### config.mk
export PLATFORM = ihp-sg13g2
export DESIGN_NAME = async_op_sched
export DESIGN_NICKNAME = d
export VERILOG_FILES = /design/src/rtl/async_op_sched.sv
export SDC_FILE = /design/constraint.sdc
export NUM_CORES = 1
export LEC_CHECK = 0
export ABC_AREA = 1
export BUFFER_PORTS_ARGS = -buffer_cell sg13g2_buf_4
export CORE_ASPECT_RATIO = 0.8
export CORE_UTILIZATION = 38
export DETAILED_ROUTE_END_ITERATION = 8
export HOLD_SLACK_MARGIN = 0.12
export PLACE_DENSITY_LB_ADDON = 0.15
export SLEW_MARGIN = 40
export SYNTH_ARGS = -nofsm -noshare
export SYNTH_HDL_FRONTEND = slang
export SYNTH_SLANG_ARGS = --single-unit
export TNS_END_PERCENT = 20
### constraint.sdc
create_clock -name clk -period 1.17 [get_ports clk]
set_input_delay 0.1755 -clock clk [delete_from_list [all_inputs] [get_ports clk]]
set_output_delay 0.1755 -clock clk [all_outputs]
set_load 0.05 [all_outputs]
### src/rtl/async_op_sched.sv
// Round-robin scheduler that shares one 4-phase bundled-data async operator
// (inputs A/B, output O) between two synchronous requesters, with a sticky
// timeout trap on a hung handshake.
module async_op_sched #(
  parameter int unsigned N           = 6,
  parameter int unsigned SYNC_STAGES = 2,
  parameter int unsigned TIMEOUT     = 255
) (
  input  logic         clk,
  input  logic         rst,
  input  logic         req0_valid,
  output logic         req0_ready,
  input  logic [N-1:0] req0_a,
  input  logic [N-1:0] req0_b,
  output logic         rsp0_valid,
  input  logic         req1_valid,
  output logic         req1_ready,
  input  logic [N-1:0] req1_a,
  input  logic [N-1:0] req1_b,
  output logic         rsp1_valid,
  output logic [N-1:0] rsp_data,
  output logic         a_r,
  output logic         b_r,
  output logic [N-1:0] a_d,
  output logic [N-1:0] b_d,
  input  logic         a_a,
  input  logic         b_a,
  input  logic         o_r,
  input  logic [N-1:0] o_d,
  output logic         o_a,
  output logic         busy,
  output logic         err
);

  localparam int unsigned CW = $clog2(TIMEOUT + 1);
  localparam logic [CW-1:0] TimeoutVal = CW'(TIMEOUT);

  typedef enum logic [2:0] {StIdle, StSetup, StHs, StResp, StErr} state_e;
  typedef enum logic [1:0] {Ip0, Ip1, IpDone} ip_e;
  typedef enum logic [1:0] {Op0, Op1, OpDone} op_e;

  state_e           r_state, w_state_nxt;
  ip_e              r_ip, w_ip_nxt;
  op_e              r_op, w_op_nxt;
  logic             r_got_a, w_got_a_nxt, r_got_b, w_got_b_nxt;
  logic             r_grant, w_grant_nxt, r_last, w_last_nxt;
  logic [CW-1:0]    r_cnt, w_cnt_nxt, w_cnt_inc;
  logic             r_req, w_req_nxt, r_oa, w_oa_nxt;
  logic [N-1:0]     r_result, w_result_nxt, r_rsp, w_rsp_nxt;
  logic [N-1:0]     r_a_d, w_a_d_nxt, r_b_d, w_b_d_nxt;
  logic [SYNC_STAGES-1:0] r_sync_a, r_sync_b, r_sync_o;
  logic             w_sa, w_sb, w_so, w_take0, w_take1;

  // Bring the async acks/request into the clock domain.
  always_ff @(posedge clk or posedge rst) begin
    if (rst) begin
      r_sync_a <= '0;
      r_sync_b <= '0;
      r_sync_o <= '0;
    end else begin
      r_sync_a <= {r_sync_a[SYNC_STAGES-2:0], a_a};
      r_sync_b <= {r_sync_b[SYNC_STAGES-2:0], b_a};
      r_sync_o <= {r_sync_o[SYNC_STAGES-2:0], o_r};
    end
  end

  assign w_sa = r_sync_a[SYNC_STAGES-1];
  assign w_sb = r_sync_b[SYNC_STAGES-1];
  assign w_so = r_sync_o[SYNC_STAGES-1];

  // Round-robin: on a tie the requester not granted last time wins.
  assign w_take0 = (r_state == StIdle) && req0_valid && (!req1_valid || r_last);
  assign w_take1 = (r_state == StIdle) && req1_valid && (!req0_valid || !r_last);
  assign w_cnt_inc = r_cnt + CW'(1);

  // State and datapath registers.
  always_ff @(posedge clk or posedge rst) begin
    if (rst) begin
      r_state  <= StIdle;
      r_ip     <= Ip0;
      r_op     <= Op0;
      r_got_a  <= 1'b0;
      r_got_b  <= 1'b0;
      r_grant  <= 1'b0;
      r_last   <= 1'b1;
      r_cnt    <= '0;
      r_req    <= 1'b0;
      r_oa     <= 1'b0;
      r_result <= '0;
      r_rsp    <= '0;
      r_a_d    <= '0;
      r_b_d    <= '0;
    end else begin
      r_state  <= w_state_nxt;
      r_ip     <= w_ip_nxt;
      r_op     <= w_op_nxt;
      r_got_a  <= w_got_a_nxt;
      r_got_b  <= w_got_b_nxt;
      r_grant  <= w_grant_nxt;
      r_last   <= w_last_nxt;
      r_cnt    <= w_cnt_nxt;
      r_req    <= w_req_nxt;
      r_oa     <= w_oa_nxt;
      r_result <= w_result_nxt;
      r_rsp    <= w_rsp_nxt;
      r_a_d    <= w_a_d_nxt;
      r_b_d    <= w_b_d_nxt;
    end
  end

  // Next-state: arbitration, setup, concurrent input/output handshakes, timeout.
  always_comb begin
    w_state_nxt  = r_state;
    w_ip_nxt     = r_ip;
    w_op_nxt     = r_op;
    w_got_a_nxt  = r_got_a;
    w_got_b_nxt  = r_got_b;
    w_grant_nxt  = r_grant;
    w_last_nxt   = r_last;
    w_cnt_nxt    = r_cnt;
    w_req_nxt    = r_req;
    w_oa_nxt     = r_oa;
    w_result_nxt = r_result;
    w_rsp_nxt    = r_rsp;
    w_a_d_nxt    = r_a_d;
    w_b_d_nxt    = r_b_d;
    case (r_state)
      StIdle: begin
        if (w_take0 || w_take1) begin
          w_a_d_nxt   = w_take1 ? req1_a : req0_a;
          w_b_d_nxt   = w_take1 ? req1_b : req0_b;
          w_grant_nxt = w_take1;
          w_last_nxt  = w_take1;
          w_state_nxt = StSetup;
        end
      end
      StSetup: begin
        w_req_nxt   = 1'b1;
        w_cnt_nxt   = '0;
        w_ip_nxt    = Ip0;
        w_op_nxt    = Op0;
        w_got_a_nxt = 1'b0;
        w_got_b_nxt = 1'b0;
        w_state_nxt = StHs;
      end
      StHs: begin
        w_cnt_nxt = w_cnt_inc;
        case (r_ip)
          Ip0: begin
            // Hold an early ack on one channel until the other arrives.
            w_got_a_nxt = r_got_a | w_sa;
            w_got_b_nxt = r_got_b | w_sb;
            if (w_got_a_nxt && w_got_b_nxt) begin
              w_req_nxt = 1'b0;
              w_ip_nxt  = Ip1;
            end
          end
          Ip1:     if (!w_sa && !w_sb) w_ip_nxt = IpDone;
          default: ;
        endcase
        case (r_op)
          Op0: begin
            if (w_so) begin
              w_result_nxt = o_d;
              w_oa_nxt     = 1'b1;
              w_op_nxt     = Op1;
            end
          end
          Op1: begin
            if (!w_so) begin
              w_oa_nxt = 1'b0;
              w_op_nxt = OpDone;
            end
          end
          default: ;
        endcase
        // Timeout wins over a completion landing on the same cycle.
        if (w_cnt_inc == TimeoutVal) begin
          w_req_nxt   = 1'b0;
          w_oa_nxt    = 1'b0;
          w_state_nxt = StErr;
        end else if (w_ip_nxt == IpDone && w_op_nxt == OpDone) begin
          w_rsp_nxt   = w_result_nxt;
          w_state_nxt = StResp;
        end
      end
      StResp: w_state_nxt = StIdle;
      StErr: begin
        w_req_nxt = 1'b0;
        w_oa_nxt  = 1'b0;
      end
      default: w_state_nxt = StIdle;
    endcase
  end

  assign req0_ready = w_take0;
  assign req1_ready = w_take1;
  assign rsp0_valid = (r_state == StResp) && !r_grant;
  assign rsp1_valid = (r_state == StResp) && r_grant;
  assign rsp_data   = r_rsp;
  assign a_r        = r_req;
  assign b_r        = r_req;
  assign a_d        = r_a_d;
  assign b_d        = r_b_d;
  assign o_a        = r_oa;
  assign busy       = (r_state != StIdle);
  assign err        = (r_state == StErr);

endmodule

==> summary.txt, run 1 <==
Routing
  – DR vias/cell: 5.34
  – Routed wire per std cell: between 20 and 25 microns
  – Iter 0 DRT Violations: 99
  – DRT antenna net count: 0
  – Vias: 1998
  – DRC violation count after routing: 0
  – 1st-pass router iterations: 4
  – Routed Wire Length: 8120 microns

Logic synthesis
  – Mux cell area share after synthesis: 0%
  – Post-synth top area share: around three fifths
  – Largest family of logic cells by synthesized area: simple AND/OR/NAND/NOR gates
  – Post-synth top area cell: dfrbpq_1
  – Post-synthesis xor/xnor area fraction: 0%
  – Simple-gate share of the synthesized area: approximately 18%
  – Synth top area cells: dfrbpq_1, o21ai_1, inv_1
  – #FFs+latches synth: 51
  – Synth Instances: between 200 and 300
  – Distinct cells, synth: 22
  – Syn Area/Cell: 15.9 sq um
  – Complex-gate fraction of the synthesized area: 15.2%
  – Register area share after synthesis: 58.8%
  – Synth warn: 1
  – Syn Nets: 304
  – Synthesized cell area: 0.00425 sq mm

Final layout
  – Final core utilization: 54.1%
  – Synth-to-Final Area Change: 35.9%
  – Post-Layout Cell Count: 374
  – Most frequent cells in the layout: buf_4, inv_1, dfrbpq_1, o21ai_1, nand2_1
  – Share of cells above drive strength 1: 29.1%
  – Most common cell after layout, fill and taps aside: buf_4
  – Net count, final: slightly above 400
  – Diodes inserted: 0

GRT
  – GR peak layer: Metal2
  – Metal3 usage: 9.42%
  – GR Util Metal2: 14.2%
  – Largest net degree at the start of global routing: 9
  – Grt ovf: 0
  – Vias in the first global route: 2174
  – Antenna violations before repair: 0
  – First-pass GRT wire length: 13100 microns
  – Metal4 Use GR: 0%
  – Gr usage total: 5.78%

Die
  – Total core area: 0.0107 sq mm
  – TAP cells: 0
  – Ports: 64
  – Initial Util: 39.8%
  – Die X-Extent: around 150 microns
  – Die area: 0.0199 sq mm
  – Row cnt: 24
  – Die Y: 130 microns

Clock network
  – CTS Root Cell: buf_4
  – CTS Buffer Depth: 2
  – Worst-skew pair later-pin latency: 0.23 ns
  – TritonCTS clock tree: built
  – H-tree depth: 3
  – CTS buffer count: 9
  – Clock sinks: 51
  – Worst-path clk slew: ~0.050 ns

Power
  – Power per cell area: approximately 1200 mW/mm^2
  – Peak supply drop: 61.7 mV
  – Leak Pwr: 345 nW
  – Tot Pwr: approximately 7 mW

STA
  – Final Max Tran Viols: 0
  – Pins over their fanout limit: 0
  – Final Hold Vio Count: 0
  – Fmax: 907 MHz
  – Post-layout minimum cycle time: 1.10 ns
  – Total negative slack: 0 ns
  – Skew final: 0.00296 ns
  – Fin Hold WS: 0.151 ns
  – Worst Tran Pin Value: about 0.26 ns
  – RSZ-0062 raised after global routing: yes
  – Rel. slew slack: about nine tenths
  – Final setup vio count: 0
  – Final critical-path share of the clock period: 94.2%

Placement
  – Port Buf Inserts: 63
  – Routability congestion estimate: 0.468
  – Post-DP HPWL: 6460 microns
  – Placed cells: 350

Critical path
  – WS Path Type: reg -> out
  – Worst Path Max Fanout: 7
  – WP data required: 0.99 ns
  – Worst EP arrival: 0.93 ns
  – R2R cell count: 10
  – Crit. End Element: output pin
  – Startpoint types: flop

Worst hold path
  – Worst Hold Depth: 3
  – Worst Hold Class: in -> reg

Outcome
  – Status: completed

Flow run
  – Max_cap viols: 0
## synth_stat cells, drive strengths merged
cell type	number
nand2b	1
nand3b	1
nand3	12
buf	8
a21oi	11
nand4	1
nor2	23
inv	51
dfrbpq	51
nand2	38
nor3	5
a22oi	13
nor2b	5
nor4	3
a21o	2
o21ai	42
## worst paths after layout
path	from	to	slack, ns
worst max-delay path	r_state[1]	req1_ready	0.07
worst min-delay path	req1_b[2]	b_d[2]	0.15
worst max register to register	r_cnt[0]	o_a	0.07
worst min register to register	r_sync_o[0]	r_sync_o[1]	0.20
max in group asynchronous	rst	r_cnt[0]	0.58
min in group asynchronous	rst	rsp_data[5]	0.30
## logic make-up after synthesis
family	Yosys count
and+or+nand+nor	89
AOI/OAI and AO/OA	68
DFF	51
buffers and inverters	59
## layout make-up
cell class,instances,area [sq um]
Clock buffer,9,131
Clock inverter,5,27.2
Fill cell,613,4890
Inverter,51,292
Multi-Input combinational cell,157,1420
Sequential cell,51,2510
Timing Repair Buffer,101,1390
## layer usage
metal	part of all wire, %	wire [microns]
Metal2	56	4520
Metal3	44	3540
Metal4	0.87	71
Metal5	0	0
## sequential cells by signal, indices dropped and copies added (netlist names), 3 cells and up
signal and cells:
a_d 6, b_d 6, r_cnt 8, r_result 6, r_state 3, rsp_data 6
## worst max-delay path, cell delays in order (launching register included)
cell and delay [ns]:
dfrbpq_2 0.21, inv_4 0.04, nand3_1 0.09, buf_4 0.10, nor2b_2 0.08, buf_8 0.10, buf_16 0.08
## report_power, final
part | internal [mW] | switching [mW]
combinational | 1.12 | 1.70
clock | 0.296 | 0.367
sequential | 3.30 | 0.230
total | 4.73 | 2.30
## what timing repair did
action                                  CTS  global route
pin swaps                                 2             3
hold buffers                              3             0
endpoints found under the setup margin    3            14
hold endpoints to repair                  3             0
setup buffers                             3             4
resized for setup                         5            13
## per-stage QoR
| step | worst slack (ns) | area, sq um |
|---|---|---|
| detailed placement | 0.00951 | 5390 |
| floorplan | -0.142 | 4310 |
| finish | 0.0677 | 5780 |
| global placement | 0.0681 | 5390 |
| CTS | 0.00299 | 5650 |
| global route | -0.0460 | 5780 |
No activity file was read; power rests on OpenSTA's default activity.
==> run 2: changes to the inputs <==
--- a/config.mk
+++ b/config.mk
@@ -8,10 +8,10 @@
 export ABC_AREA = 1
 export BUFFER_PORTS_ARGS = -buffer_cell sg13g2_buf_4
 export CORE_ASPECT_RATIO = 0.8
-export CORE_UTILIZATION = 38
+export CORE_UTILIZATION = 45
 export DETAILED_ROUTE_END_ITERATION = 8
 export HOLD_SLACK_MARGIN = 0.12
-export PLACE_DENSITY_LB_ADDON = 0.15
+export PLACE_DENSITY = 0.73
 export SLEW_MARGIN = 40
 export SYNTH_ARGS = -nofsm -noshare
 export SYNTH_HDL_FRONTEND = slang
==> run 2 against run 1 <==
  * Sequential cell count unchanged
  * Highest routed layer unchanged
  * Critical path depth unchanged
  * Critical path type unchanged
  * Worst hold slack worse by 0.0099 ns
==> summary.txt, run 2 (synthesized netlist as in run 1, its figures left out) <==
Routing
  – Vias: 2152 (+7.7%)
  – DRT antenna net count: 0 (unchanged)
  – Routed wire per std cell: 21.1 microns (-2.7%)
  – DR vias/cell: 5.43 (+1.7%)
  – DRC violation count after routing: 0 (unchanged)
  – 1st-pass router iterations: 4 (unchanged)
  – Routed Wire Length: 8370 microns (+3.0%)
  – Iter 0 DRT Violations: 99 (unchanged)

Clock network
  – CTS Buffer Depth: 2 (unchanged)
  – CTS Root Cell: buf_4
  – Worst-skew pair later-pin latency: 0.23 ns (about the same)
  – Clock sinks: 51 (unchanged)
  – H-tree depth: 3 (unchanged)
  – Worst-path clk slew: 0.05 ns (about the same)
  – CTS buffer count: 9 (unchanged)
  – TritonCTS clock tree: built

Worst hold path
  – Worst Hold Class: in -> reg
  – Worst Hold Depth: 3 (unchanged)
  – Hold_sp: req1_a[0]
  – Hold EP: a_d[0]

Critical path
  – R2R cell count: 9 (-1)
  – Worst r2r src: r_state[2]
  – Reg2reg setup slack: 0.07 ns (about the same)
  – Crit. End Element: output pin
  – Worst EP arrival: 0.98 ns (+0.05 ns)
  – Worst Path Max Fanout: 6 (-1)
  – Startpoint types: flop
  – WP data required: 0.99 ns (about the same)
  – WS Path Type: reg -> out
  – Reg-to-Reg End: a_d[1]

Final layout
  – Net count, final: 428 (+4.9%)
  – Final core utilization: 65.3% (+11 points)
  – Diodes inserted: 0 (unchanged)
  – Max reg flops: 8 (unchanged)
  – Synth-to-Final Area Change: 37.9%
  – Top reg by flops: r_cnt
  – Fillcell total: 476 (-22%)
  – Most common cell after layout, fill and taps aside: buf_4
  – Share of cells above drive strength 1: 27.5% (-1.6 points)
  – Most frequent cells in the layout: buf_4, inv_1, buf_1, dfrbpq_1, o21ai_1

STA
  – Final setup vio count: 0 (unchanged)
  – Final critical-path share of the clock period: 99.2% (+5.0 points)
  – Fmax: 862 MHz (-5.0%)
  – Post-layout minimum cycle time: 1.16 ns (+0.0580 ns)
  – Total negative slack: 0 ns (unchanged)
  – RSZ-0062 raised after global routing: yes
  – Final Hold Vio Count: 0 (unchanged)
  – Worst Tran Pin Value: 0.244 ns (-0.0118 ns)
  – Pins over their fanout limit: 0 (unchanged)
  – Rel. slew slack: 90.3% (+0.47 points)
  – Skew final: 0.00616 ns (+0.00320 ns)
  – Final Max Tran Viols: 0 (unchanged)

Die
  – Die area: 0.0175 sq mm (-12%)
  – Row cnt: 22 (-8.3%)
  – Total core area: 0.00898 sq mm (-16%)
  – Die Y: 122 microns (-5.9%)
  – Die X-Extent: 144 microns (-6.3%)
  – TAP cells: 0 (unchanged)
  – Initial Util: 47.3% (+7.5 points)
  – Ports: 64 (unchanged)

Placement
  – Port Buf Inserts: 63 (unchanged)
  – Routability congestion estimate: 0.466 (-0.43%)
  – Post-DP HPWL: 6490 microns (+0.43%)

GRT
  – Grt ovf: 0 (unchanged)
  – Gr usage total: 6.53% (+0.75 points)
  – First-pass GRT wire length: 12800 microns (-2.4%)
  – Antenna violations before repair: 0 (unchanged)
  – Vias in the first global route: 2111 (-2.9%)
  – Largest net degree at the start of global routing: 9 (unchanged)

Power
  – Peak supply drop: 17.3 mV (-72%)
  – Power per cell area: 1210 mW/mm^2 (-0.25%)
  – Tot Pwr: 7.11 mW (+1.2%)
  – Leak Pwr: 231 nW (-33%)

Flow run
  – Max_cap viols: 0 (unchanged)

Outcome
  – Status: completed
==> run 2: cell types whose count changed in the layout (fill, tap and decap cells not counted), sizes merged <==
| cell | previous run | this run |
|---|---|---|
| buf | 107 | 129 |
==> run 2: metal layers <==
layer | global-route usage [%] | wire, microns | up-vias
Metal1 | - | - | 1165
Metal2 | 17.3 | 4780 | 943
Metal3 | 9.74 | 3460 | 44
Metal4 | 0 | 129 | 0
Metal5 | 0 | 0 | -
==> run 2: power breakdown <==
| part | total [mW] | internal, mW | switching (mW) |
|---|---|---|---|
| Combinational | 2.89 | 1.12 | 1.77 |
| Clock | 0.682 | 0.315 | 0.367 |
| Sequential | 3.54 | 3.31 | 0.235 |
| Total | 7.11 | 4.74 | 2.37 |
==> run 2: critical path: stages, from the launching register on <==
cell      delay, ns
dfrbpq_2       0.21
inv_2          0.04
nand3_1        0.13
buf_2          0.11
nor2_2         0.08
buf_8          0.10
buf_16         0.07
==> run 2: how the worst max path moves through the flow <==
| stage | from | end | slack [ns] | depth (start not counted) |
|---|---|---|---|---|
| floorplan | r_state[1] | a_d[0] | -0.14 | 7 |
| global placement | r_ip[1] | rsp_data[0] | 0.08 | 7 |
| CTS | r_state[0] | req0_ready | -0.03 | 6 |
| detailed placement | r_cnt[0] | o_a | 0.05 | 10 |
| global route | r_state[2] | req0_ready | -0.08 | 6 |
| finish | r_state[2] | req0_ready | 0.01 | 6 |
==> run 2: repair_timing <==
action,CTS,global route
hold buffers,3,0
gates resized for setup,1,14
setup buffers,4,20
pin swaps,1,5
endpoints found under the setup margin,2,16
hold endpoints to repair,3,0
==> run 2: stage by stage <==
step / std cells / cell area [sq um] / hold WS (ns) / worst slack (ns)
floorplan: 267 / 4310 / 0.184 / -0.142
global placement: 354 / 5400 / 0.184 / 0.0759
detailed placement: 354 / 5400 / 0.184 / 0.0507
CTS: 376 / 5650 / 0.131 / -0.0295
global route: 396 / 5860 / 0.126 / -0.0783
finish: 396 / 5860 / 0.141 / 0.00973
==> run 2: area by class of cell <==
type	count	area, sq um	area share [%]
Inverter	51	292	4.98
Clock buffer	11	145	2.48
Multi-Input combinational cell	157	1420	24.3
Clock inverter	5	27.2	0.464
Sequential cell	51	2510	42.8
Timing Repair Buffer	121	1460	24.9
==> run 3: changes to the inputs <==
--- a/config.mk
+++ b/config.mk
@@ -5,13 +5,13 @@
 export SDC_FILE = /design/constraint.sdc
 export NUM_CORES = 1
 export LEC_CHECK = 0
-export ABC_AREA = 1
 export BUFFER_PORTS_ARGS = -buffer_cell sg13g2_buf_4
-export CORE_ASPECT_RATIO = 0.8
+export CORE_ASPECT_RATIO = 0.75
 export CORE_UTILIZATION = 45
 export DETAILED_ROUTE_END_ITERATION = 8
 export HOLD_SLACK_MARGIN = 0.12
 export PLACE_DENSITY = 0.73
+export SKIP_LAST_GASP = 1
 export SLEW_MARGIN = 40
 export SYNTH_ARGS = -nofsm -noshare
 export SYNTH_HDL_FRONTEND = slang
==> run 3 against run 2 <==
  * Worst hold slack better by 0.0057 ns
  * Highest routed layer unchanged
  * Sequential share of layout area is 0.62 points lower
  * Wire length is 6.2% higher
  * Critical path type unchanged
  * Critical endpoint is now rsp1_valid
  * Setup slack better by 0.032 ns
  * Cell count is 11% lower
  * Design area is 1.1% higher
  * Clock skew is 0.0013 ns lower
  * Largest power group unchanged
  * Largest cell class unchanged
  * Via count is 4.1% lower
==> summary.txt, run 3 <==
Outcome
  – Status: completed

GRT
  – GR peak layer: Metal2
  – Metal3 usage: 11.5% (+1.7 points)
  – Vias in the first global route: 2133 (+1.0%)
  – Largest net degree at the start of global routing: 9 (unchanged)
  – Grt ovf: 0 (unchanged)
  – GR Util Metal2: 16.3% (-0.97 points)
  – First-pass GRT wire length: 13500 microns (+5.2%)
  – Metal4 Use GR: 0% (unchanged)
  – Antenna violations before repair: 0 (unchanged)
  – Gr usage total: 6.81% (+0.28 points)

Die
  – Initial Util: 48.0% (+0.67 points)
  – Die X-Extent: 148 microns (+2.7%)
  – Row cnt: 21 (-4.5%)
  – Die area: 0.0176 sq mm (+0.66%)
  – Die Y: 119 microns (-2.0%)
  – Ports: 64 (unchanged)
  – Total core area: 0.00892 sq mm (-0.73%)
  – TAP cells: 0 (unchanged)

Final layout
  – Diodes inserted: 0 (unchanged)
  – Net count, final: 386 (-9.8%)
  – Share of cells above drive strength 1: 27.3% (-0.25 points)
  – Post-Layout Cell Count: 352 (-11%)
  – Sequential cell area: 0.00250 sq mm (-0.36%)
  – Fillcell total: 415 (-13%)
  – Max reg flops: 8 (unchanged)
  – Multi-input gate area: 0.00164 sq mm (+15%)
  – Synth-to-Final Area Change: 38.5%
  – Most frequent cells in the layout: buf_4, dfrbpq_1, nand2_1, buf_1
  – Top reg by flops: r_cnt
  – Most common cell after layout, fill and taps aside: buf_4

Power
  – Sw Share: 31.8% (-1.5 points)
  – Pint: 4.73 mW (-0.14%)
  – Clock Power Share: 9.6% (about the same)
  – Share of power burned in registers: 50.8% (+1.0 points)
  – Peak supply drop: 18.1 mV (+4.4%)
  – Tot Pwr: 6.94 mW (-2.4%)
  – Net Switching: 2.21 mW (-6.8%)
  – Leak Pwr: 236 nW (+2.2%)
  – Power per cell area: 1170 mW/mm^2 (-3.4%)
  – Gate power share: 39.7% (-0.9 points)

Routing
  – Vias: 2064 (-4.1%)
  – Iter 0 DRT Violations: 99 (unchanged)
  – DR vias/cell: 5.86 (+7.9%)
  – Routed Wire Length: 8890 microns (+6.2%)
  – Routed wire per std cell: 25.2 microns (+19%)
  – 1st-pass router iterations: 4 (unchanged)
  – DRC violation count after routing: 0 (unchanged)
  – DRT antenna net count: 0 (unchanged)

Placement
  – Routability congestion estimate: 0.555 (+19%)
  – Placed cells: 310 (-12%)
  – Post-DP HPWL: 6430 microns (-0.91%)
  – Port Buf Inserts: 63 (unchanged)
  – Dpl ws: -0.0154 ns (-0.0662 ns)

STA
  – Post-layout minimum cycle time: 1.13 ns (-0.0323 ns)
  – Total negative slack: 0 ns (unchanged)
  – Worst Tran Pin Value: 0.238 ns (-0.00608 ns)
  – Fin Hold WS: 0.146 ns (+0.00570 ns)
  – Skew final: 0.00484 ns (-0.00132 ns)
  – Fmax: 887 MHz (+2.9%)
  – Final critical-path share of the clock period: 96.4% (-2.8 points)
  – Final Max Tran Viols: 0 (unchanged)
  – Pins over their fanout limit: 0 (unchanged)
  – Final Worst Setup Slack: 0.0421 ns (+0.0323 ns)
  – Rel. slew slack: 90.5% (+0.24 points)
  – Final Hold Vio Count: 0 (unchanged)
  – Final setup vio count: 0 (unchanged)
  – RSZ-0062 raised after global routing: yes

Critical path
  – Crit. End Element: output pin
  – Worst Path Max Fanout: 4 (-2)
  – Startpoint types: flop
  – WS Path Type: reg -> out
  – WP data required: 0.99 ns (about the same)
  – Worst EP arrival: 0.95 ns (-0.03 ns)

Worst hold path
  – Worst Hold Class: in -> reg

Logic synthesis
  – Synth warn: 1 (unchanged)
  – Synth top cells by count: dfrbpq_1, nand2_1, mux2_1, o21ai_1, a22oi_1
  – Synthesized cell area: 0.00428 sq mm (+0.68%)
  – Syn Area/Cell: 18.8 sq um (+18%)
  – Register area share after synthesis: 58.4% (-0.40 points)
  – Post-synth top area share: 58.4% (-0.40 points)
  – Post-synth top area cell: dfrbpq_1
  – Synth top area cells: dfrbpq_1, mux2_1, nand2_1
  – Distinct cells, synth: 28 (+27%)
  – #FFs+latches synth: 51 (unchanged)
  – Syn Nets: 265 (-13%)
  – Synth Flop Type: dfrbpq_1
  – Count leader, synth: dfrbpq_1
  – Synth Instances: 228 (-15%)

Clock network
  – Worst-path clk slew: 0.05 ns (about the same)
  – CTS Root Cell: buf_4
  – TritonCTS clock tree: built
  – H-tree depth: 3 (unchanged)
  – Worst-skew pair later-pin latency: 0.23 ns (about the same)
  – CTS Buffer Depth: 2 (unchanged)
  – CTS buffer count: 9 (unchanged)
  – Clock sinks: 51 (unchanged)

Flow run
  – Max_cap viols: 0 (unchanged)
==> run 3: cell count changes after synthesis, moves of 6 or more <==
cell      before  now
inv_1         51   10
o21ai_1       42   18
mux2_1         0   18
nor2_1        21    8
nand2b_1       1    7
nand3_1       12    6
==> run 3: logic make-up after synthesis <==
kind of cell,after synthesis,synth area share (%)
AOI/OAI and AO/OA,47,11.1
xor gates and xnor gates,2,0.678
and+or+nand+nor,88,18.4
muxes,18,7.63
DFF,51,58.4
buffers and inverters,22,3.82
==> run 3: area by class of cell <==
type	instances	share of cell area, %
Sequential cell	51	42.2
Multi-Input combinational cell	155	27.7
Timing Repair Buffer	122	26.5
Clock buffer	9	2.20
Inverter	10	0.949
Clock inverter	5	0.459
==> run 3: metrics by stage <==
step	util, %	instance area (sq um)
after global placement	59.9	5340
after detailed placement	59.9	5340
final	66.5	5930
after CTS	64.8	5780
after floorplan	-	4280
after global routing	66.5	5930
==> run 3: path summary, 6_finish.rpt <==
path,slack [ns],endpoint,from,depth (start not counted)
max in group asynchronous,0.64,b_d[0],rst,4
worst max-delay path,0.04,rsp1_valid,r_state[1],4
worst min register to register,0.19,r_sync_b[1],r_sync_b[0],0
min in group asynchronous,0.18,r_ip[0],rst,2
worst min-delay path,0.15,r_result[1],o_d[1],2
worst max register to register,0.04,b_d[3],r_state[2],7
==> run 3: power by group through the flow <==
stage | registers (mW) | logic (mW) | clock network, mW
3_5_place_dp | 3.53 | 2.60 | 0
5_1_grt | 3.58 | 2.96 | 0.743
6_report | 3.52 | 2.75 | 0.666
4_1_cts | 3.51 | 2.66 | 0.684
3_3_place_gp | 3.52 | 2.58 | 0
2_1_floorplan | 3.99 | 1.22 | 0
==> run 3: critical path: stages (launching register included) <==
cell,delay (ns)
dfrbpq_2,0.21
nor2b_2,0.13
buf_1,0.11
and3_1,0.14
buf_4,0.13
==> run 3: what timing repair did <==
action / 4_1_cts / 5_1_grt
hold endpoints to repair: 15 / 3
resized for setup: 3 / 9
hold buffers: 15 / 3
gates cloned: 0 / 0
pin swaps: 1 / 3
setup buffers: 1 / 9
endpoints found under the setup margin: 9 / 15
==> run 3: layer usage <==
layer   routed length (microns)  vias up  part of all wire [%]
Metal1                        -     1082                     -
Metal2                     4520      934                    51
Metal3                     4170       48                    47
Metal4                      201        0                   2.3
Metal5                        0        -                     0
